The PDK used here is ASAP7 with modified .lib files: the timing, capacitance and power values were changed, while the .lef, .gds and wire RC files are unchanged. All results below are for the modified .lib, and differ from what the original PDK gives.

## src/rtl/board_reset_pkg.sv

```systemverilog
// Shared types for the board reset sequencer: sequence states, reset-cause codes
// and the constant helpers used to size its counters.
package board_reset_pkg;

  typedef enum logic [1:0] {
    FLASH_RST  = 2'd0,
    FLASH_WAIT = 2'd1,
    SOC_HOLD   = 2'd2,
    RUN        = 2'd3
  } state_t;

  typedef logic [1:0] cause_t;

  localparam cause_t CAUSE_POR    = 2'b00;
  localparam cause_t CAUSE_BUTTON = 2'b01;
  localparam cause_t CAUSE_SW     = 2'b10;
  localparam cause_t CAUSE_WDOG   = 2'b11;

  function automatic int max3(input int a, input int b, input int c);
    int m;
    m = (a > b) ? a : b;
    return (m > c) ? m : c;
  endfunction

  // Counter width able to hold 0 .. n-1, never narrower than one bit.
  function automatic int cnt_width(input int n);
    return (n > 1) ? $clog2(n) : 1;
  endfunction

endpackage

```

## src/rtl/reset_debounce.sv

```systemverilog
// Reset button conditioning: 2-FF synchroniser followed by a debounce counter.
// Emits the accepted (pressed) level and a one-cycle pulse on each accepted press.
module reset_debounce
  import board_reset_pkg::*;
#(
  parameter int DEBOUNCE_CYCLES = 1000000
) (
  input  logic io_clock,
  input  logic io_reset_n,
  input  logic io_button_n,
  output logic pressed,
  output logic press_pulse
);

  localparam int               CNT_W    = cnt_width(DEBOUNCE_CYCLES);
  localparam logic [CNT_W-1:0] CNT_LOAD = CNT_W'(DEBOUNCE_CYCLES - 1);

  logic             sync_q1;
  logic             sync_q2;
  logic             sample_pressed;
  logic [CNT_W-1:0] cnt;

  assign sample_pressed = ~sync_q2;

  // cnt counts down the samples still needed that disagree with the accepted level.
  always_ff @(posedge io_clock or negedge io_reset_n) begin
    if (!io_reset_n) begin
      sync_q1     <= 1'b1;
      sync_q2     <= 1'b1;
      pressed     <= 1'b0;
      press_pulse <= 1'b0;
      cnt         <= CNT_LOAD;
    end else begin
      sync_q1     <= io_button_n;
      sync_q2     <= sync_q1;
      press_pulse <= 1'b0;
      if (sample_pressed == pressed) begin
        cnt <= CNT_LOAD;
      end else if (cnt == '0) begin
        pressed     <= sample_pressed;
        press_pulse <= sample_pressed;
        cnt         <= CNT_LOAD;
      end else begin
        cnt <= cnt - 1'b1;
      end
    end
  end

endmodule

```

## src/rtl/board_reset_sequencer.sv

```systemverilog
// Board reset source: orders flash reset, flash recovery and SoC hold after any reset cause.
// Optional watchdog (io_wdKick port, watchdog counter) is built when BOARD_RESET_WATCHDOG_EN is defined.
//
// state      | meaning
// FLASH_RST  | io_flashRst_n low, SoC held in reset
// FLASH_WAIT | flash released, waiting for it to recover
// SOC_HOLD   | final SoC hold; stretched while the button stays pressed
// RUN        | SoC released, triggers accepted
module board_reset_sequencer
  import board_reset_pkg::*;
#(
  parameter int DEBOUNCE_CYCLES       = 1000000,
  parameter int FLASH_RST_CYCLES      = 100,
  parameter int FLASH_RECOVERY_CYCLES = 3000,
  parameter int SOC_HOLD_CYCLES       = 16
`ifdef BOARD_RESET_WATCHDOG_EN
  ,
  parameter int WATCHDOG_CYCLES       = 134217728
`endif
) (
  input  logic       io_clock,
  input  logic       io_reset_n,
  input  logic       io_button_n,
  input  logic       io_swResetReq,
`ifdef BOARD_RESET_WATCHDOG_EN
  input  logic       io_wdKick,
`endif
  output logic       io_socReset,
  output logic       io_flashRst_n,
  output logic       io_ready,
  output logic [1:0] io_resetCause
);

  localparam int SEQ_W = cnt_width(max3(FLASH_RST_CYCLES, FLASH_RECOVERY_CYCLES, SOC_HOLD_CYCLES));

  localparam logic [SEQ_W-1:0] TC_FLASH_RST  = SEQ_W'(FLASH_RST_CYCLES - 1);
  localparam logic [SEQ_W-1:0] TC_FLASH_WAIT = SEQ_W'(FLASH_RECOVERY_CYCLES - 1);
  localparam logic [SEQ_W-1:0] TC_SOC_HOLD   = SEQ_W'(SOC_HOLD_CYCLES - 1);

  state_t           state;
  state_t           state_nxt;
  logic [SEQ_W-1:0] seq_cnt;
  logic [SEQ_W-1:0] seq_cnt_nxt;
  logic [SEQ_W-1:0] seq_tc;
  logic             seq_done;
  cause_t           cause_nxt;
  logic             btn_pressed;
  logic             btn_press;
  logic             wd_trig;

  reset_debounce #(
    .DEBOUNCE_CYCLES(DEBOUNCE_CYCLES)
  ) u_debounce (
    .io_clock   (io_clock),
    .io_reset_n (io_reset_n),
    .io_button_n(io_button_n),
    .pressed    (btn_pressed),
    .press_pulse(btn_press)
  );

`ifdef BOARD_RESET_WATCHDOG_EN
  localparam int              WD_W  = cnt_width(WATCHDOG_CYCLES);
  localparam logic [WD_W-1:0] WD_TC = WD_W'(WATCHDOG_CYCLES - 1);

  logic [WD_W-1:0] wd_cnt;

  assign wd_trig = (state == RUN) && (wd_cnt == WD_TC) && !io_wdKick;

  always_ff @(posedge io_clock or negedge io_reset_n) begin
    if (!io_reset_n) begin
      wd_cnt <= '0;
    end else if (state_nxt != RUN || io_wdKick) begin
      wd_cnt <= '0;
    end else if (state == RUN) begin
      wd_cnt <= wd_cnt + 1'b1;
    end
  end
`else
  assign wd_trig = 1'b0;
`endif

  // Elapsed-cycle counter shared by the timed states; restarts on every state change.
  always_comb begin
    seq_tc = '0;
    case (state)
      FLASH_RST:  seq_tc = TC_FLASH_RST;
      FLASH_WAIT: seq_tc = TC_FLASH_WAIT;
      SOC_HOLD:   seq_tc = TC_SOC_HOLD;
      default:    seq_tc = '0;
    endcase
  end

  assign seq_done = (seq_cnt == seq_tc);

  always_comb begin
    state_nxt = state;
    cause_nxt = io_resetCause;
    case (state)
      FLASH_RST:  if (seq_done) state_nxt = FLASH_WAIT;
      FLASH_WAIT: if (seq_done) state_nxt = SOC_HOLD;
      SOC_HOLD:   if (seq_done && !btn_pressed) state_nxt = RUN;
      RUN: begin
        if (btn_press) begin
          state_nxt = FLASH_RST;
          cause_nxt = CAUSE_BUTTON;
        end else if (wd_trig) begin
          state_nxt = FLASH_RST;
          cause_nxt = CAUSE_WDOG;
        end else if (io_swResetReq) begin
          state_nxt = FLASH_RST;
          cause_nxt = CAUSE_SW;
        end
      end
      default: state_nxt = FLASH_RST;
    endcase

    if (state_nxt != state) begin
      seq_cnt_nxt = '0;
    end else if (seq_done) begin
      seq_cnt_nxt = seq_cnt;
    end else begin
      seq_cnt_nxt = seq_cnt + 1'b1;
    end
  end

  // Outputs are registered from the next state so they change on the same edge as the state.
  always_ff @(posedge io_clock or negedge io_reset_n) begin
    if (!io_reset_n) begin
      state         <= FLASH_RST;
      seq_cnt       <= '0;
      io_socReset   <= 1'b1;
      io_flashRst_n <= 1'b0;
      io_ready      <= 1'b0;
      io_resetCause <= CAUSE_POR;
    end else begin
      state         <= state_nxt;
      seq_cnt       <= seq_cnt_nxt;
      io_socReset   <= (state_nxt != RUN);
      io_flashRst_n <= (state_nxt != FLASH_RST);
      io_ready      <= (state_nxt == RUN);
      io_resetCause <= cause_nxt;
    end
  end

endmodule

```

## config.mk

```make
export PLATFORM = asap7
export DESIGN_NAME = board_reset_sequencer
export DESIGN_NICKNAME = d
export VERILOG_FILES = /design/src/rtl/board_reset_pkg.sv /design/src/rtl/reset_debounce.sv /design/src/rtl/board_reset_sequencer.sv
export SDC_FILE = /design/constraint.sdc
export NUM_CORES = 1
export LEC_CHECK = 0
export BC_NLDM_LIB_FILES = /design/modified/asap7sc7p5t_AO_RVT_FF_nldm_211120.lib /design/modified/asap7sc7p5t_INVBUF_RVT_FF_nldm_220122.lib /design/modified/asap7sc7p5t_OA_RVT_FF_nldm_211120.lib /design/modified/asap7sc7p5t_SIMPLE_RVT_FF_nldm_211120.lib /design/modified/asap7sc7p5t_SEQ_RVT_FF_nldm_220123.lib
export BUFFER_PORTS_ARGS = -buffer_cell BUFx2_ASAP7_75t_R
export CAP_MARGIN = 20
export CORE_UTILIZATION = 24
export CORNER = BC
export DETAILED_ROUTE_END_ITERATION = 8
export PLACE_DENSITY_LB_ADDON = 0.1
export SYNTH_ARGS = -nofsm -noshare
export SYNTH_HDL_FRONTEND = slang
export SYNTH_SLANG_ARGS = --single-unit
export TNS_END_PERCENT = 50
```

## constraint.sdc

```tcl
# times in ps, capacitances in fF
create_clock -name io_clock -period 190 [get_ports io_clock]
set_input_delay 47.5 -clock io_clock [delete_from_list [all_inputs] [get_ports io_clock]]
set_output_delay 47.5 -clock io_clock [all_outputs]
set_load 2 [all_outputs]
```

## asap7_excerpts/config.mk

```make
# From asap7/config.mk (excerpt)
# The design's config.mk overrides what is set with ?=.
export DONT_USE_CELLS          = *x1p*_ASAP7* *xp*_ASAP7*
export DONT_USE_CELLS          += SDF* ICG*
export MIN_ROUTING_LAYER       ?= M2
export MIN_CLK_ROUTING_LAYER   ?= M4
export MAX_ROUTING_LAYER       ?= M7
```

## asap7_excerpts/tech.lef

```lef
# From asap7/lef/asap7_tech_1x_201209.lef (excerpt)
LAYER M2
  TYPE ROUTING ;
  DIRECTION HORIZONTAL ;
  WIDTH 0.018 ;
  PITCH 0.045 0.036 ;
END M2
LAYER M3
  TYPE ROUTING ;
  DIRECTION VERTICAL ;
  PITCH 0.036 ;
  WIDTH 0.018 ;
END M3
LAYER M4
  TYPE ROUTING ;
  DIRECTION HORIZONTAL ;
  PITCH 0.048 ;
  WIDTH 0.024 ;
END M4
LAYER M5
  TYPE ROUTING ;
  DIRECTION VERTICAL ;
  PITCH 0.048 ;
  WIDTH 0.024 ;
END M5
LAYER M6
  TYPE ROUTING ;
  DIRECTION HORIZONTAL ;
  PITCH 0.064 ;
  WIDTH 0.032 ;
END M6
LAYER M7
  TYPE ROUTING ;
  DIRECTION VERTICAL ;
  PITCH 0.064 ;
  WIDTH 0.032 ;
  TYPE ROUTING ;
  DIRECTION VERTICAL ;
END M7
# From asap7/lef/asap7sc7p5t_28_R_1x_220121a.lef (excerpt)
SITE asap7sc7p5t
  CLASS CORE ;
  SIZE 0.054 BY 0.270 ;
END asap7sc7p5t
```

## asap7_excerpts/setRC.tcl

```tcl
# From asap7/setRC.tcl (excerpt)
# Resistance in kohm and capacitance in fF, per um of wire. Final timing uses extracted values instead.
set_layer_rc -layer M2 -resistance 4.62311E-02 -capacitance 1.84542E-01
set_layer_rc -layer M3 -resistance 3.63251E-02 -capacitance 1.53955E-01
set_layer_rc -layer M4 -resistance 2.03083E-02 -capacitance 1.89434E-01
set_layer_rc -layer M5 -resistance 1.93005E-02 -capacitance 1.71593E-01
set_layer_rc -layer M6 -resistance 1.18619E-02 -capacitance 1.76146E-01
set_layer_rc -layer M7 -resistance 1.25311E-02 -capacitance 1.47030E-01
set_wire_rc -signal -resistance 3.23151E-02 -capacitance 1.73323E-01
set_wire_rc -clock -resistance 5.13971E-02 -capacitance 1.44549E-01
```

## asap7_excerpts/modified/cells.lib

```liberty
/* modified .lib: these are not the original PDK's values */
/* Excerpt of the modified library that the flow read. It holds, for a selection of cell families,
   the type with the most instances after synthesis (run 1). Some cells of the worst setup path
   after synthesis (run 1) are included. Delay tables are given for some arcs of that path, cut to
   the rows and columns near its slews and loads. Further tables are examples, with their first few
   index points only. Units and nominal conditions, the same in each file, are given once. Other
   cells, attributes and tables are omitted. */
/* /design/modified/asap7sc7p5t_AO_RVT_FF_nldm_211120.lib (modified) */
library (asap7sc7p5t_AO_RVT_FF_nldm_211120) {
  delay_model : table_lookup;
  capacitive_load_unit (1,ff);
  leakage_power_unit : "1pW";
  time_unit : "1ps";
  voltage_unit : "1V";
  nom_voltage : 0.77;
  lu_table_template (delay_template_7x7_x1) {
    variable_1 : input_net_transition;
    variable_2 : total_output_net_capacitance;
  }
  cell (AO21x1_ASAP7_75t_R) {
    area : 0.08748;
    leakage_power () {
      value : 117.282;
    }
    pin (Y) {
      direction : output;
      function : "(A1 * A2) + (B)";
      timing () {
        related_pin : "A1";
        timing_sense : positive_unate;
        timing_type : combinational;
        cell_rise (delay_template_7x7_x1) {
          index_1 ("5, 10, 20");
          index_2 ("0.72, 1.44, 2.88");
          values ( \
            "8.61385, 10.2029, 13.0492", \
            "9.22719, 10.8188, 13.6613", \
            "10.2427, 11.8635, 14.7362" \
          );
        }
      }
    }
    pin (A1) {
      direction : input;
      capacitance : 0.477406;
      rise_capacitance : 0.477406;
      fall_capacitance : 0.47093;
    }
    pin (A2) {
      direction : input;
      capacitance : 0.488313;
      rise_capacitance : 0.488313;
      fall_capacitance : 0.488181;
    }
    pin (B) {
      direction : input;
      capacitance : 0.488537;
      rise_capacitance : 0.48265;
      fall_capacitance : 0.488537;
    }
  }
}
/* /design/modified/asap7sc7p5t_INVBUF_RVT_FF_nldm_220122.lib (modified) */
library (asap7sc7p5t_INVBUF_RVT_FF_nldm_211120) {
  lu_table_template (delay_template_7x7_x1) {
    variable_1 : input_net_transition;
    variable_2 : total_output_net_capacitance;
  }
  cell (BUFx6f_ASAP7_75t_R) {
    area : 0.1458;
    leakage_power () {
      value : 289.632;
    }
    pin (Y) {
      direction : output;
      function : "A";
      timing () {
        related_pin : "A";
        timing_sense : positive_unate;
        timing_type : combinational;
        cell_fall (delay_template_7x7_x1) {
          index_1 ("5, 10, 20");
          index_2 ("2.88, 5.76, 11.52");
          values ( \
            "8.51333, 9.70389, 11.7046", \
            "9.75652, 10.9384, 12.9539", \
            "12.0016, 13.2018, 15.1804" \
          );
        }
      }
    }
    pin (A) {
      direction : input;
      capacitance : 1.0532;
      rise_capacitance : 1.0532;
      fall_capacitance : 1.0504;
    }
  }
  cell (INVx1_ASAP7_75t_R) {
    area : 0.04374;
    leakage_power () {
      value : 33.5947;
    }
    pin (Y) {
      direction : output;
      function : "!A";
      timing () {
        related_pin : "A";
        timing_sense : negative_unate;
        timing_type : combinational;
        cell_rise (delay_template_7x7_x1) {
          index_1 ("5, 10, 20");
          index_2 ("0.72, 1.44, 2.88");
          values ( \
            "3.7066, 5.11599, 7.87579", \
            "4.76141, 6.31614, 9.0635", \
            "6.25416, 8.31931, 11.5735" \
          );
        }
      }
    }
    pin (A) {
      direction : input;
      capacitance : 0.512787;
      rise_capacitance : 0.512759;
      fall_capacitance : 0.512787;
    }
  }
}
/* /design/modified/asap7sc7p5t_OA_RVT_FF_nldm_211120.lib (modified) */
library (asap7sc7p5t_OA_RVT_FF_nldm_211120) {
  lu_table_template (delay_template_7x7_x1) {
    variable_1 : input_net_transition;
    variable_2 : total_output_net_capacitance;
  }
  cell (OA21x2_ASAP7_75t_R) {
    area : 0.10206;
    leakage_power () {
      value : 118.393;
    }
    pin (Y) {
      direction : output;
      function : "(A1 * B) + (A2 * B)";
      timing () {
        related_pin : "A1";
        timing_sense : positive_unate;
        timing_type : combinational;
        cell_rise (delay_template_7x7_x1) {
          index_1 ("5, 10");
          index_2 ("1.44, 2.88");
          values ( \
            "9.62586, 11.1833", \
            "10.5253, 12.0831" \
          );
        }
      }
    }
    pin (A1) {
      direction : input;
      capacitance : 0.624541;
      rise_capacitance : 0.616221;
      fall_capacitance : 0.624541;
    }
    pin (A2) {
      direction : input;
      capacitance : 0.654975;
      rise_capacitance : 0.654975;
      fall_capacitance : 0.654905;
    }
    pin (B) {
      direction : input;
      capacitance : 0.642684;
      rise_capacitance : 0.642684;
      fall_capacitance : 0.635545;
    }
  }
}
/* /design/modified/asap7sc7p5t_SIMPLE_RVT_FF_nldm_211120.lib (modified) */
library (asap7sc7p5t_SIMPLE_RVT_FF_nldm_250407) {
  lu_table_template (delay_template_7x7) {
    variable_1 : input_net_transition;
    variable_2 : total_output_net_capacitance;
  }
  power_lut_template (power_template_7x7) {
    variable_1 : input_transition_time;
    variable_2 : total_output_net_capacitance;
  }
  cell (AND2x4_ASAP7_75t_R) {
    area : 0.1458;
    pin (Y) {
      direction : output;
      function : "(A * B)";
      timing () {
        related_pin : "B";
        timing_sense : positive_unate;
        timing_type : combinational;
        cell_rise (delay_template_7x7) {
          index_1 ("5, 10, 20");
          index_2 ("2.88, 5.76, 11.52");
          values ( \
            "7.30558, 8.6035, 10.8477", \
            "8.06328, 9.35917, 11.6033", \
            "9.40394, 10.7075, 12.9509" \
          );
        }
      }
    }
    pin (A) {
      direction : input;
      capacitance : 1.16214;
      rise_capacitance : 1.16214;
      fall_capacitance : 1.13885;
    }
    pin (B) {
      direction : input;
      capacitance : 1.11992;
      rise_capacitance : 1.11793;
      fall_capacitance : 1.11992;
    }
  }
  cell (AND3x1_ASAP7_75t_R) {
    area : 0.08748;
    cell_leakage_power : 136.702;
    leakage_power () {
      value : 136.702;
    }
    pin (Y) {
      direction : output;
      function : "(A * B * C)";
      internal_power () {
        related_pin : "C";
        rise_power (power_template_7x7) {
          index_1 ("5, 10");
          index_2 ("0.72, 1.44");
          values ( \
            "0.286079, 0.293848", \
            "0.277643, 0.285328" \
          );
        }
      }
    }
    pin (A) {
      direction : input;
      capacitance : 0.672922;
      rise_capacitance : 0.671995;
      fall_capacitance : 0.672922;
    }
    pin (B) {
      direction : input;
      capacitance : 0.63082;
      rise_capacitance : 0.63082;
      fall_capacitance : 0.619314;
    }
    pin (C) {
      direction : input;
      capacitance : 0.66478;
      rise_capacitance : 0.66478;
      fall_capacitance : 0.652482;
    }
  }
  cell (NAND2x1_ASAP7_75t_R) {
    area : 0.08748;
    cell_leakage_power : 84.7064;
    leakage_power () {
      value : 84.7064;
    }
    pin (Y) {
      direction : output;
      function : "(!A) + (!B)";
      timing () {
        related_pin : "A";
        timing_sense : negative_unate;
        timing_type : combinational;
        cell_rise (delay_template_7x7) {
          index_1 ("5, 10");
          index_2 ("0.72, 1.44");
          values ( \
            "4.65296, 5.85432", \
            "5.63639, 6.84492" \
          );
        }
      }
    }
    pin (A) {
      direction : input;
      capacitance : 1.19767;
      rise_capacitance : 1.19767;
      fall_capacitance : 1.16029;
    }
    pin (B) {
      direction : input;
      capacitance : 1.19941;
      rise_capacitance : 1.19762;
      fall_capacitance : 1.19941;
    }
  }
  cell (NOR2x1_ASAP7_75t_R) {
    area : 0.08748;
    cell_leakage_power : 76.6077;
    leakage_power () {
      value : 76.6077;
    }
    pin (Y) {
      direction : output;
      function : "(!A * !B)";
      timing () {
        related_pin : "A";
        timing_sense : negative_unate;
        timing_type : combinational;
        cell_rise (delay_template_7x7) {
          index_1 ("5, 10, 20");
          index_2 ("0.72, 1.44, 2.88");
          values ( \
            "3.43221, 4.3878, 6.2568", \
            "4.04871, 5.0348, 6.91315", \
            "4.84297, 6.01865, 8.1058" \
          );
        }
      }
    }
    pin (A) {
      direction : input;
      capacitance : 1.01318;
      rise_capacitance : 0.979058;
      fall_capacitance : 1.01318;
    }
    pin (B) {
      direction : input;
      capacitance : 1.0269;
      rise_capacitance : 1.0269;
      fall_capacitance : 1.02507;
    }
  }
  cell (OR2x2_ASAP7_75t_R) {
    area : 0.08748;
    cell_leakage_power : 227.482;
    leakage_power () {
      value : 227.482;
    }
    pin (Y) {
      direction : output;
      function : "(A) + (B)";
    }
    pin (A) {
      direction : input;
      capacitance : 0.48226;
      rise_capacitance : 0.471669;
      fall_capacitance : 0.48226;
    }
    pin (B) {
      direction : input;
      capacitance : 0.480515;
      rise_capacitance : 0.480515;
      fall_capacitance : 0.480036;
    }
  }
  cell (OR3x1_ASAP7_75t_R) {
    area : 0.08748;
    pin (Y) {
      direction : output;
      function : "(A) + (B) + (C)";
      timing () {
        related_pin : "C";
        timing_sense : positive_unate;
        timing_type : combinational;
        cell_fall (delay_template_7x7) {
          index_1 ("5, 10, 20, 40");
          index_2 ("0.72, 1.44, 2.88");
          values ( \
            "10.8615, 12.2734, 14.616", \
            "11.3479, 12.7592, 15.1012", \
            "12.2844, 13.6892, 16.0323", \
            "13.6875, 15.1387, 17.5495" \
          );
        }
      }
    }
    pin (A) {
      direction : input;
      capacitance : 0.549104;
      rise_capacitance : 0.549104;
      fall_capacitance : 0.548072;
    }
    pin (B) {
      direction : input;
      capacitance : 0.515077;
      rise_capacitance : 0.505226;
      fall_capacitance : 0.515077;
    }
    pin (C) {
      direction : input;
      capacitance : 0.542865;
      rise_capacitance : 0.531857;
      fall_capacitance : 0.542865;
    }
  }
  cell (TIEHIx1_ASAP7_75t_R) {
    area : 0.04374;
    cell_leakage_power : 1.28862;
    leakage_power () {
      value : 1.28862;
    }
    pin (H) {
      direction : output;
      function : "1";
    }
  }
  cell (XNOR2x2_ASAP7_75t_R) {
    area : 0.16038;
    cell_leakage_power : 257.79;
    leakage_power () {
      value : 257.79;
    }
    pin (Y) {
      direction : output;
      function : "(A * B) + (!A * !B)";
      internal_power () {
        related_pin : "B";
        rise_power (power_template_7x7) {
          index_1 ("5, 10");
          index_2 ("1.44, 2.88");
          values ( \
            "1.71689, 1.74398", \
            "1.70049, 1.72596" \
          );
        }
      }
    }
    pin (A) {
      direction : input;
      capacitance : 1.00648;
      rise_capacitance : 1.00052;
      fall_capacitance : 1.00648;
    }
    pin (B) {
      direction : input;
      capacitance : 0.943336;
      rise_capacitance : 0.943336;
      fall_capacitance : 0.853942;
    }
  }
  cell (XOR2x2_ASAP7_75t_R) {
    area : 0.16038;
    pin (Y) {
      direction : output;
      function : "(A * !B) + (!A * B)";
      timing () {
        related_pin : "B";
        timing_sense : non_unate;
        timing_type : combinational;
        cell_rise (delay_template_7x7) {
          index_1 ("5, 10");
          index_2 ("1.44, 2.88, 5.76");
          values ( \
            "12.1157, 13.451, 15.736", \
            "12.95, 14.2891, 16.5683" \
          );
        }
      }
    }
    pin (A) {
      direction : input;
      capacitance : 0.926118;
      rise_capacitance : 0.854409;
      fall_capacitance : 0.926118;
    }
    pin (B) {
      direction : input;
      capacitance : 1.00602;
      rise_capacitance : 1.00602;
      fall_capacitance : 0.999936;
    }
  }
}
/* /design/modified/asap7sc7p5t_SEQ_RVT_FF_nldm_220123.lib (modified) */
library (asap7sc7p5t_SEQ_RVT_FF_nldm_220123) {
  lu_table_template (delay_template_7x7) {
    variable_1 : input_net_transition;
    variable_2 : total_output_net_capacitance;
  }
  power_lut_template (passive_power_template_7x1) {
    variable_1 : input_transition_time;
  }
  cell (DFFASRHQNx1_ASAP7_75t_R) {
    area : 0.37908;
    leakage_power () {
      value : 209.738;
    }
    pin (QN) {
      direction : output;
      function : "IQN";
      timing () {
        related_pin : "CLK";
        timing_sense : non_unate;
        timing_type : rising_edge;
        cell_fall (delay_template_7x7) {
          index_1 ("5, 10");
          index_2 ("0.72, 1.44");
          values ( \
            "18.6264, 20.6248", \
            "19.4078, 21.4087" \
          );
        }
      }
    }
    pin (CLK) {
      direction : input;
      capacitance : 0.392459;
      rise_capacitance : 0.392459;
      fall_capacitance : 0.392307;
      internal_power () {
        when : "(!D * !RESETN * !SETN * !QN)";
        rise_power (passive_power_template_7x1) {
          index_1 ("5, 10");
          values ( \
            "0.344535, 0.33955" \
          );
        }
      }
    }
    pin (D) {
      direction : input;
      capacitance : 0.486275;
      rise_capacitance : 0.486275;
      fall_capacitance : 0.483999;
    }
    pin (RESETN) {
      direction : input;
      capacitance : 0.626269;
      rise_capacitance : 0.626269;
      fall_capacitance : 0.624236;
    }
    pin (SETN) {
      direction : input;
      capacitance : 0.908279;
      rise_capacitance : 0.906446;
      fall_capacitance : 0.908279;
    }
    ff (IQN,IQNN) {
      clear : "!SETN";
      clocked_on : "CLK";
      next_state : "!D";
      preset : "!RESETN";
    }
  }
}
```

Results with the modified .lib:
### Yosys cells after proc, flatten, opt, wreduce, memory -nomap -nowiden

Cells that the tools add are included.
W data, S select, Z words.

* register bits after elaboration: 43
* bits of input ports: 4
* output and inout port bits: 5

* add/sub/neg operators: 2
* eq/ne operators: 9
* multiplexer cells: 15
* bitwise operators: 2
* reductions and logical operators: 8

Operators with widths (number)
* $mux W20: 2
* $pmux W12 S3: 1
* $mux W12: 2
* $logic_not A20 Y1: 1
* $sub A20 B1 Y20 const B: 1
* $mux W2: 7
* $add A12 B1 Y12 const B: 1
* $eq A12 B12 Y1: 1
* $pmux W2 S4: 1
* $eq A2 B2 Y1 const B: 3
* $reduce_and A2 Y1: 2
* $reduce_bool A2 Y1: 2
* $eq A2 B1 Y1 const B: 1
* $logic_not A2 Y1: 1
* $mux W1: 2
* $ne A2 B1 Y1 const B: 1
* $ne A2 B2 Y1: 1
* $ne A2 B2 Y1 const B: 1
* $not A1 Y1: 2
* $eq A1 B1 Y1: 1
* $logic_and A1 B1 Y1: 1
* $logic_not A1 Y1: 1

### Longest topological paths before layout

Gate-level depths: netlist (run 1).

* depth after elaboration: 8
* depth in mapped cells: 8
* depth with buffers taken out: 6

### Hierarchy

From an unflattened synthesis (run 1), not the netlist that was laid out.

* cell total of the unflattened synthesis: 224
* area, all modules: 35.065 µm²

By module, submodules not included
* reset_debounce: instances 1, cells an instance 103, area an instance 17.729 µm², sequential area each 9.098 µm²
* board_reset_sequencer: instances 1, cells an instance 121, area an instance 17.336 µm², sequential area each 7.203 µm²

### Worst setup path before layout (run 1)

Ideal clock, no wire load.

* path kind: reg-to-reg
* start point: register seq_cnt[2]
* end point: register seq_cnt[11]
* setup time: 7.3 ps
* arrival time: 114.4 ps
* slack: 68.3 ps
* cell stages (with the launch flop): 8
* path buffers: 1
* cells stage by stage: DFFASRHQNx1 BUFx6f OR4x1 OR4x1 OR3x1 OR3x1 XOR2x2 AND2x4

* word-level cells in the longest chain between the ends: 6
* elaborated cells between the ends (all ways): 11
* classes of those cells: add/sub: 1; eq/ne: 3; mux: 6; reduce/logical: 1

RTL lines
* from (decl): RTL line board_reset_sequencer.sv:42 `logic [SEQ_W-1:0] seq_cnt;`
* from (signal assigned): RTL line board_reset_sequencer.sv:137 `seq_cnt <= seq_cnt_nxt;`
* $eq A12 B12 Y1: RTL line board_reset_sequencer.sv:93 `assign seq_done = (seq_cnt == seq_tc);`
* $logic_and A1 B1 Y1: RTL line board_reset_sequencer.sv:101 `SOC_HOLD: if (seq_done && !btn_pressed) state_nxt = RUN;`
* $mux W2: RTL line board_reset_sequencer.sv:101
* $pmux W2 S4: RTL line board_reset_sequencer.sv:98 `case (state)`
* $ne A2 B2 Y1: RTL line board_reset_sequencer.sv:117 `if (state_nxt != state) begin`
* $ne A2 B1 Y1 (no source line) / $mux W12 (equally long branches)

Several ways; a longest one is shown, not always the timed one. The select of a mux whose other input is x is not followed.
A chain may end at the register's enable or synchronous reset.

### Final worst setup path (run 1)

* start point: register state[1]
* end point: register seq_cnt[3]

* word-level cells in the longest chain between the ends: 8
* elaborated cells between the ends (all ways): 16
* classes of those cells: eq/ne: 6; mux: 8; reduce/logical: 2

RTL lines
* from (decl): RTL line board_reset_sequencer.sv:40 `state_t state;`
* from (signal assigned): RTL line board_reset_sequencer.sv:136 `state <= state_nxt;`
* $eq A2 B2 Y1 (tied with other cells): RTL line board_reset_sequencer.sv:85, board_reset_sequencer.sv:98
* $pmux W12 S3: RTL line board_reset_sequencer.sv:85 `case (state)`
* $eq A12 B12 Y1: RTL line board_reset_sequencer.sv:93
* $logic_and A1 B1 Y1: RTL line board_reset_sequencer.sv:101
* $mux W2: RTL line board_reset_sequencer.sv:101
* $pmux W2 S4: RTL line board_reset_sequencer.sv:98
* $ne A2 B2 Y1: RTL line board_reset_sequencer.sv:117
* $ne A2 B1 Y1 (no source line) / $mux W12 (equally long branches)

Several ways; a longest one is shown, not always the timed one.

### Use of the excerpt's cells after synthesis (run 1)

Cells by type
* DFFASRHQNx1: number 43, area of all instances 16.300 µm²
* AND3x1: number 16, area of all instances 1.400 µm²
* OR2x2: number 16, area of all instances 1.400 µm²
* XNOR2x2: number 15, area of all instances 2.406 µm²
* INVx1: number 13, area of all instances 0.569 µm²
* OA21x2: number 10, area of all instances 1.021 µm²
* NAND2x1: number 10, area of all instances 0.875 µm²
* NOR2x1: number 7, area of all instances 0.612 µm²
* BUFx6f: number 6, area of all instances 0.875 µm²
* AO21x1: number 6, area of all instances 0.525 µm²
* OR3x1: number 5, area of all instances 0.437 µm²
* XOR2x2: number 3, area of all instances 0.481 µm²
* AND2x4: number 1, area of all instances 0.146 µm²
* TIEHIx1: number 1, area of all instances 0.044 µm²
* other types (20): number 55, area of all instances 6.226 µm²
* all cells: number 207, area of all instances 33.315 µm²

### Cell delays on the worst setup path before layout (run 1)

Ideal clock, no wire load.

* path kind: reg-to-reg
* clock arrival at the launching flip-flop: 0.0 ps

Arc by arc
* DFFASRHQNx1: arc CLK->QN, edges rise->fall, input transition 0.0 ps, load 1.05 fF, arc delay 18.8 ps
* BUFx6f: arc A->Y, edges fall->fall, input transition 8.4 ps, load 5.02 fF, arc delay 10.2 ps
* OR4x1: arc B->Y, edges fall->fall, input transition 5.6 ps, load 4.59 fF, arc delay 19.9 ps
* OR4x1: arc D->Y, edges fall->fall, input transition 15.8 ps, load 2.84 fF, arc delay 19.0 ps
* OR3x1: arc C->Y, edges fall->fall, input transition 11.3 ps, load 2.84 fF, arc delay 15.2 ps
* OR3x1: arc C->Y, edges fall->fall, input transition 10.3 ps, load 1.62 fF, arc delay 13.1 ps
* XOR2x2: arc B->Y, edges fall->rise, input transition 7.1 ps, load 1.12 fF, arc delay 12.2 ps
* AND2x4: arc B->Y, edges rise->rise, input transition 4.1 ps, load 0.49 fF, arc delay 6.1 ps

* arrival time: 114.4 ps
* required time: 182.7 ps
* slack: 68.3 ps

Results with the modified .lib:
==> impl.org, run 1 <==
** Floorplanning
- Measured along the y axis, the die boundary spans between 10 and 15 um.
- Row count :: 43
- The core region is about 140 um2.
- 9 I/O pins were placed.
- Effective utilization at floorplan :: 0.245
- The floorplan step defined a die boundary enclosing around 190 um2.
- In this run the horizontal extent of the chip is 13.8 um.

** Clock tree
- The clock reaches the later pin of the worst-skew pair after roughly 30 ps.
- Clock-pin slew was measured on the worst setup and hold paths at between 10 and 15 ps.
- CTS tree :: built
- Post-CTS repair changed the size of 0 cells.
- Buffers added to address setup during post-CTS repair amount to 0.
- No sink is reached through more buffers than the 2 on the longest clock path.
- Number of hold-repair buffers added at the cts stage :: 0
- In this run the number of H-tree levels came out at 2.
- Sink count of the clock tree :: 43
- Clock tree synthesis inserted a total of 5 buffers.
- Buffer type at the clock tree root :: BUFx4_ASAP7_75t_R

** Synthesis
- Number of distinct standard cells referenced by the synthesized netlist :: 34
- Number of storage elements in the synthesis netlist :: 43
- For this run, the number of Yosys warnings is 1.
- Dominant register cell in the synthesized netlist :: DFFASRHQNx1_ASAP7_75t_R
- The synthesized netlist occupies a cell area of 33.3 um2.
- Of the total synthesized cell area, the portion taken by full adders, half adders and majority gates is 0.
- Mapped Cells :: ~210
- Of the total synthesized cell area, the portion taken by AND, OR, NAND and NOR gates is 0.251.
- Part of the Yosys area used for sequential elements :: 0.489
- Dividing the synthesized area by the synthesized cell count gives between 0.15 and 0.2 um2.
- The synthesized-area fraction occupied by ao, oa, aoi and oai cells came to 0.119.
- Main combinational cell family by area after synthesis :: simple AND/OR/NAND/NOR gates
- Of the total synthesized cell area, the portion taken by XOR and XNOR cells is 0.0867.
- Synth async-reset ratio :: 1.00

** Placement
- Port buffering added 8 buffers.
- Total instance count after detailed placement :: 335
- Summed over all nets, the half-perimeter wirelength after detailed placement is 364 um.
- GP Congestion :: about 0.50
- Pre-CTS setup slack :: between 50 and 60 ps
- Placed instance area :: about 37 um2

** Setup path
- STA classifies the critical path endpoint as a flip-flop.
- Crit path max fanout :: 12
- Required time of the worst setup path :: 219 ps
- The critical path is of the flip-flop to flip-flop type.
- Series of cell instances along the critical path :: INVx1 > OR5x1 > AOI22x1 > AND5x1 > OAI21x1 > OA211x2
- Worst path arrival time :: ~170 ps
- The slowest stage of the critical path is the DFFASRHQNx1_ASAP7_75t_R cell.
- The largest single stage delay on the critical path is 37 ps.
- Kind of launch point of the worst setup path :: flip-flop

** Global route
- For this run, global-route usage on M4 was measured as 0.0108.
- Most heavily used metal layer in global routing :: M2
- Summed over all layers, the global routing overflow is 0.
- Entering global routing, the biggest net connects 39 pins.
- The number of global-route vias before repair was ~1800.
- Wire length of the first global-routing pass :: around 920 um
- GR Util All Layers :: 0.0378
- Grt M3 use :: 0.0682
- Routing usage on M2 :: 0.0926

** Drt
- In this run, the number of DRC markers left after iteration 0 of detailed routing was 53.
- After detailed routing, the number of remaining DRC violations is 0.
- The detail route stage leaves a number of antenna-violating nets equal to 0.
- Vias post-DR :: 1938
- Dividing the detail-routed wire length by the instance count gives 1.60 um.
- Using the TritonRoute via totals, the vias-per-cell ratio works out to roughly 5.7.
- Aggregate routed wire length :: ~550 um
- First-pass iteration count of the detailed router :: 3

** Power
- Switching part of the total power :: 0.240
- Combinational share of power :: 0.052
- Internal power contribution :: 0.393 mW
- The analysis attributes to cell leakage a power of ~30 nW.
- The share of total power dissipated in sequential elements is 0.478.
- Design Power :: 0.518 mW
- Max rail drop VDD :: a little over 4 mV
- Power density over the cells :: 13600 nW/um2
- For this design the total switching power over the nets is 0.124 mW.
- Relative contribution of the clock network to total power :: 0.470

** Layout
- The area growth from synthesis to layout is 14.3%.
- In the final layout, the share of cells above drive strength 1 is 0.331.
- # nets final :: between 200 and 300
- Finished Layout Cells :: between 300 and 400
- The finished cells cover about 38 um2.
- Count of antenna diodes in the layout :: 0
- Top library cells by usage in the layout, fill and taps aside :: DFFASRHQNx1_ASAP7_75t_R, TIEHIx1_ASAP7_75t_R, AND3x1_ASAP7_75t_R, OR2x2_ASAP7_75t_R, XNOR2x2_ASAP7_75t_R

** STA
- Setup repair after global routing left no endpoint under its margin.
- At the pin with the least slew margin, the transition time is approximately 89 ps.
- Final TNS setup :: 0 ps
- The number of failing hold endpoints at the final stage came to 0.
- Setup slack on the critical path of the routed design comes to between 40 and 50 ps.
- Max Transition Viols Final :: 0
- Clock skew on the completed layout was measured at about 2.2 ps.
- Highest clock rate :: around 7100 MHz
- The smallest clock period supported by the final layout is computed as approximately 140 ps.
- Relative slew slack :: 0.721
- Final cycle utilization of the critical path :: 0.744
- Number of endpoints failing setup at the final stage :: 0

** Worst hold path
- Path type of the worst min-delay path :: flip-flop to flip-flop

** Outcome
- The flow ran to the end, and the final reports show no timing, DRC or antenna violations.

** Job
- MaxCap Viol Count :: 0
## logic make-up (layout without fill, tap and decap cells)
| logic type | after synthesis | count (layout) |
|---|---|---|
| other | 1 | 43 |
| xor gates and xnor gates | 18 | 18 |
| AOI/OAI and AO/OA | 35 | 35 |
| DFF | 43 | 43 |
| and+or+nand+nor | 88 | 88 |
| buffers and inverters | 22 | 30 |
## layout make-up
class / instances / area, um2
Clock inverter: 2 / 0.175
Inverter: 13 / 0.569
Sequential cell: 43 / 16.3
Tie cell: 43 / 1.88
Fill cell: 625 / 98.0
Clock buffer: 6 / 0.744
Multi-Input combinational cell: 141 / 15.2
Timing Repair Buffer: 9 / 0.671
Tap cell: 86 / 2.51
## sequential cells by signal, summed over array words and instances, names as in the netlist
| register | cells |
|---|---|
| io_ready | 1 |
| io_flashRst_n | 1 |
| u_debounce.sync_q1 | 1 |
| io_resetCause | 2 |
| state | 2 |
| u_debounce.press_pulse | 1 |
| io_socReset | 1 |
| u_debounce.sync_q2 | 1 |
| u_debounce.cnt | 20 |
| seq_cnt | 12 |
| u_debounce.pressed | 1 |
## per-stage QoR
| stage | hold WS (ps) | utilization |
|---|---|---|
| floorplan | 15.3 | - |
| global placement | 15.6 | 0.273 |
| detailed placement | 15.6 | 0.273 |
| CTS | 15.6 | 0.280 |
| global route | 16.3 | 0.280 |
| finish | 15.5 | 0.280 |
## worst paths after layout
check | start | end | slack (ps) | cells past startpoint
max | state[1]$_DFF_PN0_ | seq_cnt[3]$_DFFE_PN0P_ | 49 | 6
min | u_debounce.sync_q1$_DFF_PN1_ | u_debounce.sync_q2$_DFF_PN1_ | 15 | 1
max reg2reg | state[1]$_DFF_PN0_ | seq_cnt[3]$_DFFE_PN0P_ | 49 | 6
min reg2reg | u_debounce.sync_q1$_DFF_PN1_ | u_debounce.sync_q2$_DFF_PN1_ | 15 | 1
max in group asynchronous | io_reset_n | io_flashRst_n$_DFF_PN0_ | 114 | 2
min in group asynchronous | io_reset_n | u_debounce.cnt[8]$_DFF_PN0_ | 39 | 1
## power groups by stage
stage               logic [mW]  registers [mW]  clock network (mW)
CTS                     0.0272           0.248               0.252
global placement        0.0271           0.254                   0
detailed placement      0.0272           0.253                   0
floorplan               0.0175           0.253                   0
finish                  0.0269           0.248               0.243
global route            0.0298           0.248               0.261
## worst max-delay path, delay by kind of cell, from the launching register on
family	cells	cell delay (ps)
compound gates	3	45
flops	1	37
simple gates	2	35
buf+inv	1	19
## metal layers
| metal | vias to the layer above | wire length [um] | part of all wire |
|---|---|---|---|
| M1 | 753 | - | - |
| M2 | 1132 | 251 | 0.46 |
| M3 | 47 | 263 | 0.48 |
| M4 | 6 | 22 | 0.040 |
| M5 | 0 | 13 | 0.024 |
| M6 | 0 | 0 | 0 |
| M7 | - | 0 | 0 |
## synth_stat cells (2+ instances only)
cell	count	area [um2]
DFFASRHQNx1_ASAP7_75t_R	43	16.3
AND4x1_ASAP7_75t_R	8	0.816
OA21x2_ASAP7_75t_R	10	1.02
BUFx4f_ASAP7_75t_R	2	0.233
NAND3x1_ASAP7_75t_R	2	0.321
AO21x1_ASAP7_75t_R	6	0.525
BUFx6f_ASAP7_75t_R	6	0.875
XNOR2x2_ASAP7_75t_R	15	2.41
AND2x2_ASAP7_75t_R	13	1.14
OAI21x1_ASAP7_75t_R	7	0.816
INVx1_ASAP7_75t_R	13	0.569
OA211x2_ASAP7_75t_R	5	0.583
OR2x2_ASAP7_75t_R	16	1.40
OR4x1_ASAP7_75t_R	2	0.204
NAND2x1_ASAP7_75t_R	10	0.875
NOR2x1_ASAP7_75t_R	7	0.612
AOI21x1_ASAP7_75t_R	3	0.350
OR3x1_ASAP7_75t_R	5	0.437
AND5x1_ASAP7_75t_R	2	0.233
AND3x1_ASAP7_75t_R	16	1.40
XOR2x2_ASAP7_75t_R	3	0.481
Note: power is estimated with default switching activity, not from simulation.
==> run 2, diff against run 1 <==
- clock period: 190 -> 140 ps (I/O delays scaled with it)
Results with the modified .lib:
==> impl.org, run 2 (same netlist as run 1, synthesis figures left out) <==
** Outcome
- Outcome: complete, no violations (unchanged).

** Floorplanning
- Effective utilization at floorplan :: 0.245 (unchanged)
- Die Width :: 13.8 um (unchanged)
- The height of the die is 13.8 um (unchanged).
- Row count :: 43 (unchanged)
- Total core area :: 136 um2 (unchanged)
- The overall die area is 190 um2 (unchanged).
- Count of boundary I/O pins :: 9 (unchanged)

** Layout
- Count of antenna diodes in the layout :: 0 (unchanged)
- Area grow syn2layout :: 16.2% (was 14.3%)
- The ratio of cells with drive above 1 in the final layout was 0.348 (was 0.331).
- The number of inserted filler cells in the final layout was 628 (was 625).
- The post-route cell area was 38.7 um2 (was 38.1 um2).
- Finished Layout Cells :: 350 (was 343)
- Final Util :: 0.285 (was 0.280)
- Register name with the most flops :: u_debounce.cnt (unchanged)
- # nets final :: 267 (was 260)
- Flip-flop count of the largest register, all copies and words added :: 20 (unchanged)
- Registers with the most flip-flops: u_debounce.cnt x20, seq_cnt x12 (unchanged).
- Top library cells by usage in the layout, fill and taps aside: DFFASRHQNx1_ASAP7_75t_R, TIEHIx1_ASAP7_75t_R, AND3x1_ASAP7_75t_R, OR2x2_ASAP7_75t_R, XNOR2x2_ASAP7_75t_R (unchanged).

** STA
- Slew at the pin closest to its max-slew limit :: 40.6 ps (was 89.4 ps)
- Number of endpoints failing setup at the final stage :: 0 (unchanged)
- The total negative setup slack came to 0 ps (unchanged).
- The count of pins over their slew limit is 0 (unchanged).
- Relative slew slack :: 0.873 (was 0.721)
- Tmin final :: 131 ps (was 141 ps)
- Highest clock rate :: 7640 MHz (was 7080 MHz)
- The final worst-path setup slack came to 9.18 ps (was 48.7 ps).
- Setup repair after global routing missed its margin :: no (unchanged)
- Final clock skew :: 1.45 ps (was 2.22 ps)
- The number of failing hold endpoints at the final stage was 0 (unchanged).
- The final hold slack came to 7.16 ps (was 15.5 ps).
- Final cycle utilization of the critical path :: 0.934 (was 0.744)

** Power
- The power density over cell area is 18100 nW/um2 (was 13600 nW/um2).
- Max rail drop VDD :: 4.52 mV (was 4.08 mV)
- Design Power :: 0.701 mW (was 0.518 mW)
- The reported leakage power is 30.3 nW (was 29.2 nW).

** Drt
- The via density per instance was 5.60 (was 5.65).
- Residual DRC count :: 0 (unchanged)
- The count of TritonRoute iterations in the first routing pass was 3 (unchanged).
- The total number of vias is 1959 (was 1938).
- Drt first-iter violations :: 43 (was 53)
- The total wire length is 551 um (was 550 um).
- M3 routed wirelength :: 260 um (was 263 um)
- The wire length on M2 was 260 um (was 251 um).
- Wire length per cell after detailed routing :: 1.57 um (was 1.60 um)
- The M4 wire length is 18 um (was 22 um).
- Post-route antenna net violation count :: 0 (unchanged)

** Placement
- The count of placed standard cells including taps was 342 (was 335).
- The final estimated routing congestion in global placement came to 0.501 (was 0.497).
- The total of buffers placed on input and output ports is 8 (unchanged).
- Pre-CTS setup slack :: 10.3 ps (was 50.3 ps)
- The total placed instance area was 37.8 um2 (was 37.1 um2).
- The HPWL after detailed placement was 398 um (was 364 um).

** Worst hold path
- Path type of the worst min-delay path :: input port to flip-flop (was flip-flop to flip-flop)
- The startpoint of the tightest hold check path is io_button_n (was u_debounce.sync_q1$_DFF_PN1_).

** Setup path
- Worst flop-to-flop path endpoint :: seq_cnt[2]$_DFFE_PN0P_ (was seq_cnt[3]$_DFFE_PN0P_)
- The reg-to-reg critical path startpoint is state[1]$_DFF_PN0_ (unchanged).
- The launching element type of the critical path was a flip-flop (unchanged).
- The beginning of the critical path was state[1]$_DFF_PN0_ (unchanged).
- Critical path endpoint category :: flip-flop (unchanged)
- The depth of the worst register-to-register path came to 7 (was 6).
- The end point of the critical path is seq_cnt[2]$_DFFE_PN0P_ (was seq_cnt[3]$_DFFE_PN0P_).
- The arrival time of data at the critical path endpoint came to 158 ps (was 170 ps).
- The slack of the worst reg-to-reg path is 9 ps (was 49 ps).
- The required time reported for the critical path endpoint is 167 ps (was 219 ps).
- Path type of the worst setup path :: flip-flop to flip-flop (unchanged)
- The top fanout value on the critical path was 12 (unchanged).

** Clock tree
- The number of post-CTS setup repair buffers was 0 (unchanged).
- CTS tree :: built (unchanged)
- Number of H-tree levels :: 2 (unchanged)
- The maximum number of buffers from clock root to sink was 2 (unchanged).
- Resized Gates After CTS :: 0 (unchanged)
- The root buffer selected by CTS is BUFx4_ASAP7_75t_R (unchanged).
- Sink count of the clock tree :: 43 (unchanged)
- The clock transition at the registers of the reported paths was 12 ps (was 13 ps).
- Number of buffers added by the clock tree synthesis step :: 5 (unchanged)
- Number of hold-repair buffers added at the cts stage :: 0 (unchanged)
- The insertion delay of the later-clocked pin in the worst-skew pair is 29 ps (was 30 ps).

** Global route
- The overall track demand over capacity in global routing came to 0.0373 (was 0.0378).
- Overflow left after global routing :: 0 (unchanged)
- Via count of the first global-routing pass :: 1791 (was 1837)
- Maximum number of pins on one net before global-route repair :: 22 (was 39)
- The global-route wire length before repair was 897 um (was 918 um).

** Job
- MaxCap Viol Count :: 0 (unchanged)
[run 2: worst min-delay path by stage]
stage                              endpoint  slack [ps]  cells past startpoint
3_5_place_dp   u_debounce.sync_q2$_DFF_PN1_          16                      1
5_1_grt        u_debounce.sync_q1$_DFF_PN1_           5                      1
6_report       u_debounce.sync_q1$_DFF_PN1_           7                      1
4_1_cts        u_debounce.sync_q1$_DFF_PN1_           6                      1
3_3_place_gp   u_debounce.sync_q2$_DFF_PN1_          16                      1
2_1_floorplan  u_debounce.sync_q2$_DFF_PN1_          15                      1
[run 2: per-layer routing]
metal  vias to the layer above  GRT usage  part of all wire
M1                         767          -                 -
M2                        1152     0.0909              0.47
M3                          32     0.0682              0.47
M4                           8    0.00994             0.033
M5                           0     0.0143             0.022
M6                           0          0                 0
M7                           -          0                 0
[run 2: worst max-delay path, stage by stage, from the launching register on]
cell                     delay (ps)
DFFASRHQNx1_ASAP7_75t_R          32
BUFx3_ASAP7_75t_R                14
NOR2x1_ASAP7_75t_R                3
AO32x1_ASAP7_75t_R               11
AO21x1_ASAP7_75t_R               14
AO31x2_ASAP7_75t_R               16
OAI21x1_ASAP7_75t_R              15
OA211x2_ASAP7_75t_R              21
[run 2: area by class of cell]
type	instances	area [um2]	share of cell area
Inverter	13	0.569	0.0147
Tie cell	43	1.88	0.0486
Timing Repair Buffer	16	1.34	0.0346
Multi-Input combinational cell	141	15.2	0.393
Tap cell	86	2.51	0.0648
Sequential cell	43	16.3	0.421
Clock buffer	7	0.816	0.0211
Clock inverter	1	0.0875	0.00226
[run 2: power breakdown]
group	switching, mW	internal, mW
Combinational	0.0230	0.0153
Sequential	0.00373	0.332
Clock	0.132	0.195
Total	0.159	0.542
==> run 3, diff against run 2 <==
- CELL_PAD_IN_SITES_DETAIL_PLACEMENT: default -> 0
- CELL_PAD_IN_SITES_GLOBAL_PLACEMENT: default -> 1
- clock period: 140 -> 120 ps (I/O delays scaled with it)
Results with the modified .lib:
==> impl.org, run 3 (same netlist as run 1, synthesis figures left out) <==
** Global route
- GR Util All Layers :: 0.0403 (was 0.0373)
- Wire length of the first global-routing pass :: 962 um (was 897 um)
- The aggregate global routing overflow is 0 (unchanged).
- Via count of the first global-routing pass :: 1882 (was 1791)
- The maximum number of pins on one net before global-route repair was 16 (was 22).

** Setup path
- The path type of the worst setup path was flip-flop to flip-flop (unchanged).
- Series of cell instances along the critical path :: BUFx6f > XNOR2x2 > OR3x1 > AOI22x1 > BUFx3 > AND4x2 > OA211x2 > AO21x1 (was BUFx3 > NOR2x1 > AO32x1 > AO21x1 > AO31x2 > OAI21x1 > OA211x2)
- Crit Reg-Reg Startpoint :: state[0]$_DFF_PN0_ (was state[1]$_DFF_PN0_)
- The endpoint of the worst register-to-register path is state[0]$_DFF_PN0_ (was seq_cnt[2]$_DFFE_PN0P_).
- The top fanout value on the critical path was 8 (was 12).
- The slack of the worst reg-to-reg path is 2 ps (was 9 ps).
- Critical path endpoint category :: flip-flop (unchanged)
- Master of the slowest instance on the critical path :: DFFASRHQNx1_ASAP7_75t_R (unchanged)
- The depth of the worst register-to-register path came to 8 (was 7).
- The arrival time of data at the critical path endpoint is 142 ps (was 158 ps).
- Slowest Stage Delay on Critical Path :: 25 ps (was 32 ps)
- The launching element type of the critical path was a flip-flop (unchanged).
- Required time of the worst setup path :: 144 ps (was 167 ps)

** Drt
- The post-route antenna net violation count was 0 (unchanged).
- The via density per instance was 5.48 (was 5.60).
- Vias post-DR :: 2039 (was 1959)
- First-pass iteration count of the detailed router :: 4 (was 3)
- Wire length per cell after detailed routing :: 1.60 um (was 1.57 um)
- The total wire length was 594 um (was 551 um).
- The initial detailed-routing violation count was 68 (was 43).
- The detailed-route DRC error count came to 0 (unchanged).

** Floorplanning
- Die Width :: 13.8 um (unchanged)
- Height of the die :: 13.8 um (unchanged)
- The area of the core region was 136 um2 (unchanged).
- Effective utilization at floorplan :: 0.245 (unchanged)
- The number of primary I/O pins was 9 (unchanged).
- Row count :: 43 (unchanged)
- The overall die area is 190 um2 (unchanged).

** Placement
- Pre-CTS setup slack :: 0.211 ps (was 10.3 ps)
- The HPWL after detailed placement was 431 um (was 398 um).
- The total placed instance area is 39.5 um2 (was 37.8 um2).
- The count of placed standard cells including taps was 358 (was 342).
- GP Congestion :: 0.500 (was 0.501)
- The total of buffers placed on input and output ports is 8 (unchanged).

** Clock tree
- The insertion delay of the later-clocked pin in the worst-skew pair is 30 ps (was 29 ps).
- The number of clock buffers inserted by TritonCTS was 5 (unchanged).
- The root buffer selected by CTS is BUFx4_ASAP7_75t_R (unchanged).
- Number of H-tree levels :: 2 (unchanged)
- The CTS tree is built (unchanged).
- The number of sinks on the clock net was 43 (unchanged).
- The maximum number of buffers from clock root to sink is 2 (unchanged).
- CTS clk-pin slew, worst paths :: 13 ps (was 12 ps)

** Job
- The count of maximum capacitance violations was 0 (unchanged).

** Power
- Power density over the cells :: 20300 nW/um2 (was 18100 nW/um2)
- Leakage power summed over all cells :: 34.2 nW (was 30.3 nW)
- Combinational share of power :: 0.063 (was 0.055)
- Relative contribution of the clock network to total power :: 0.468 (was 0.466)
- The share of power burned in registers was 0.469 (was 0.479).
- The overall power after layout is 0.832 mW (was 0.701 mW).
- The switching power total is 0.194 mW (was 0.159 mW).
- The maximum vdd drop is 9.56 mV (was 4.52 mV).
- The fraction of power spent switching nets came to 0.234 (was 0.226).
- Internal power contribution :: 0.637 mW (was 0.542 mW)

** Worst hold path
- Cell depth of the worst min-delay path :: 2 (was 1)
- The hold-critical path endpoint is u_debounce.sync_q1$_DFF_PN1_ (unchanged).
- Path type of the worst min-delay path :: input port to flip-flop (unchanged)
- The startpoint of the tightest hold check path was io_button_n (unchanged).

** Layout
- Final std cell area, no fill :: 41.0 um2 (was 38.7 um2)
- The flip-flop count of the largest register, all copies and words added is 20 (unchanged).
- Top library cells by usage in the layout, fill and taps aside: DFFASRHQNx1_ASAP7_75t_R, TIEHIx1_ASAP7_75t_R, BUFx3_ASAP7_75t_R (was DFFASRHQNx1_ASAP7_75t_R, TIEHIx1_ASAP7_75t_R, AND3x1_ASAP7_75t_R, OR2x2_ASAP7_75t_R, XNOR2x2_ASAP7_75t_R).
- The number of nets in the layout was 289 (was 267).
- The register containing the most flip-flops in the final layout is u_debounce.cnt (unchanged).
- Count of antenna diodes in the layout :: 0 (unchanged)
- The ratio of cells with drive above 1 in the final layout came to 0.409 (was 0.348).
- Finished Layout Cells :: 372 (was 350)
- Area grow syn2layout :: 23.2% (was 16.2%)
- Registers with the most flip-flops :: u_debounce.cnt x20, seq_cnt x12 (unchanged)
- The number of inserted filler cells in the final layout came to 655 (was 628).

** STA
- Setup repair after global routing missed its margin: yes (was no).
- The final worst-path setup slack was 1.88 ps (was 9.18 ps).
- Count of endpoints failing hold in the final timing report :: 0 (unchanged)
- The count of pins over their slew limit was 0 (unchanged).
- The clock period minus worst slack came to 118 ps (was 131 ps).
- Number of endpoints failing setup at the final stage :: 0 (unchanged)
- Final cycle utilization of the critical path :: 0.984 (was 0.934)
- Highest clock rate :: 8470 MHz (was 7640 MHz)
- Slew at the pin closest to its max-slew limit :: 45.3 ps (was 40.6 ps)
- Relative slew slack :: 0.858 (was 0.873)
- The worst clock skew on the final layout came to 2.32 ps (was 1.45 ps).
- Final TNS setup :: 0 ps (unchanged)

** Outcome
- Outcome: complete, no violations (unchanged).
==> run 3: worst max-delay path, delay by kind of cell, from the launching register on <==
kind	cells	cell delay (ps)
XOR/XNOR	1	13
buffers and inverters	2	22
AND/OR/NAND/NOR	2	24
AO/OA/AOI/OAI	3	28
flip-flops	1	25
==> run 3: worst max-delay path by stage <==
| stage | from | end | slack (ps) | cells after the start |
|---|---|---|---|---|
| after floorplan | seq_cnt[2]$_DFFE_PN0P_ | seq_cnt[11]$_DFFE_PN0P_ | 0.07 | 7 |
| after global placement | state[0]$_DFF_PN0_ | seq_cnt[3]$_DFFE_PN0P_ | 1 | 8 |
| after detailed placement | state[0]$_DFF_PN0_ | seq_cnt[3]$_DFFE_PN0P_ | 0.2 | 8 |
| after CTS | state[1]$_DFF_PN0_ | seq_cnt[4]$_DFFE_PN0P_ | 0.4 | 8 |
| after global routing | state[0]$_DFF_PN0_ | state[0]$_DFF_PN0_ | -2 | 8 |
| final | state[0]$_DFF_PN0_ | state[0]$_DFF_PN0_ | 2 | 8 |
==> run 3: layout make-up <==
| type | instances | area, um2 | area share |
|---|---|---|---|
| sequential | 43 | 16.3 | 0.397 |
| timing repair buffer | 38 | 3.51 | 0.0856 |
| inverter | 13 | 0.569 | 0.0139 |
| tap | 86 | 2.51 | 0.0611 |
| clock buffer | 7 | 0.816 | 0.0199 |
| multi-input combinational | 141 | 15.4 | 0.374 |
| tie | 43 | 1.88 | 0.0458 |
| clock inverter | 1 | 0.0875 | 0.00213 |
==> run 3: stage by stage <==
step | utilization | hold WS [ps]
finish | 0.302 | 9.64
global route | 0.302 | 8.30
CTS | 0.297 | 0.639
detailed placement | 0.290 | 15.6
global placement | 0.290 | 15.5
floorplan | - | 15.3
==> run 3: timing repair <==
action / 4_1_cts / 5_1_grt
setup buffers: 0 / 5
endpoints found under the hold margin: 0 / 1
hold buffers: 0 / 1
endpoints found under the setup margin: 1 / 11
gates resized for setup: 1 / 4
pin swaps: 0 / 9
==> run 3: power by group through the flow <==
| stage | combinational (mW) | clock, mW | sequential (mW) |
|---|---|---|---|
| after global routing | 0.0566 | 0.414 | 0.390 |
| after floorplan | 0.0277 | 0 | 0.401 |
| after global placement | 0.0520 | 0 | 0.400 |
| after detailed placement | 0.0520 | 0 | 0.400 |
| final | 0.0522 | 0.389 | 0.390 |
| after CTS | 0.0521 | 0.403 | 0.390 |
==> run 3: layer usage <==
metal | vias to the layer above | track usage | wire (um)
M6 | 0 | 0 | 0
M2 | 1165 | 0.0978 | 272
M1 | 811 | - | -
M5 | 0 | 0.0130 | 11
M3 | 57 | 0.0755 | 283
M7 | - | 0 | 0
M4 | 6 | 0.0110 | 26
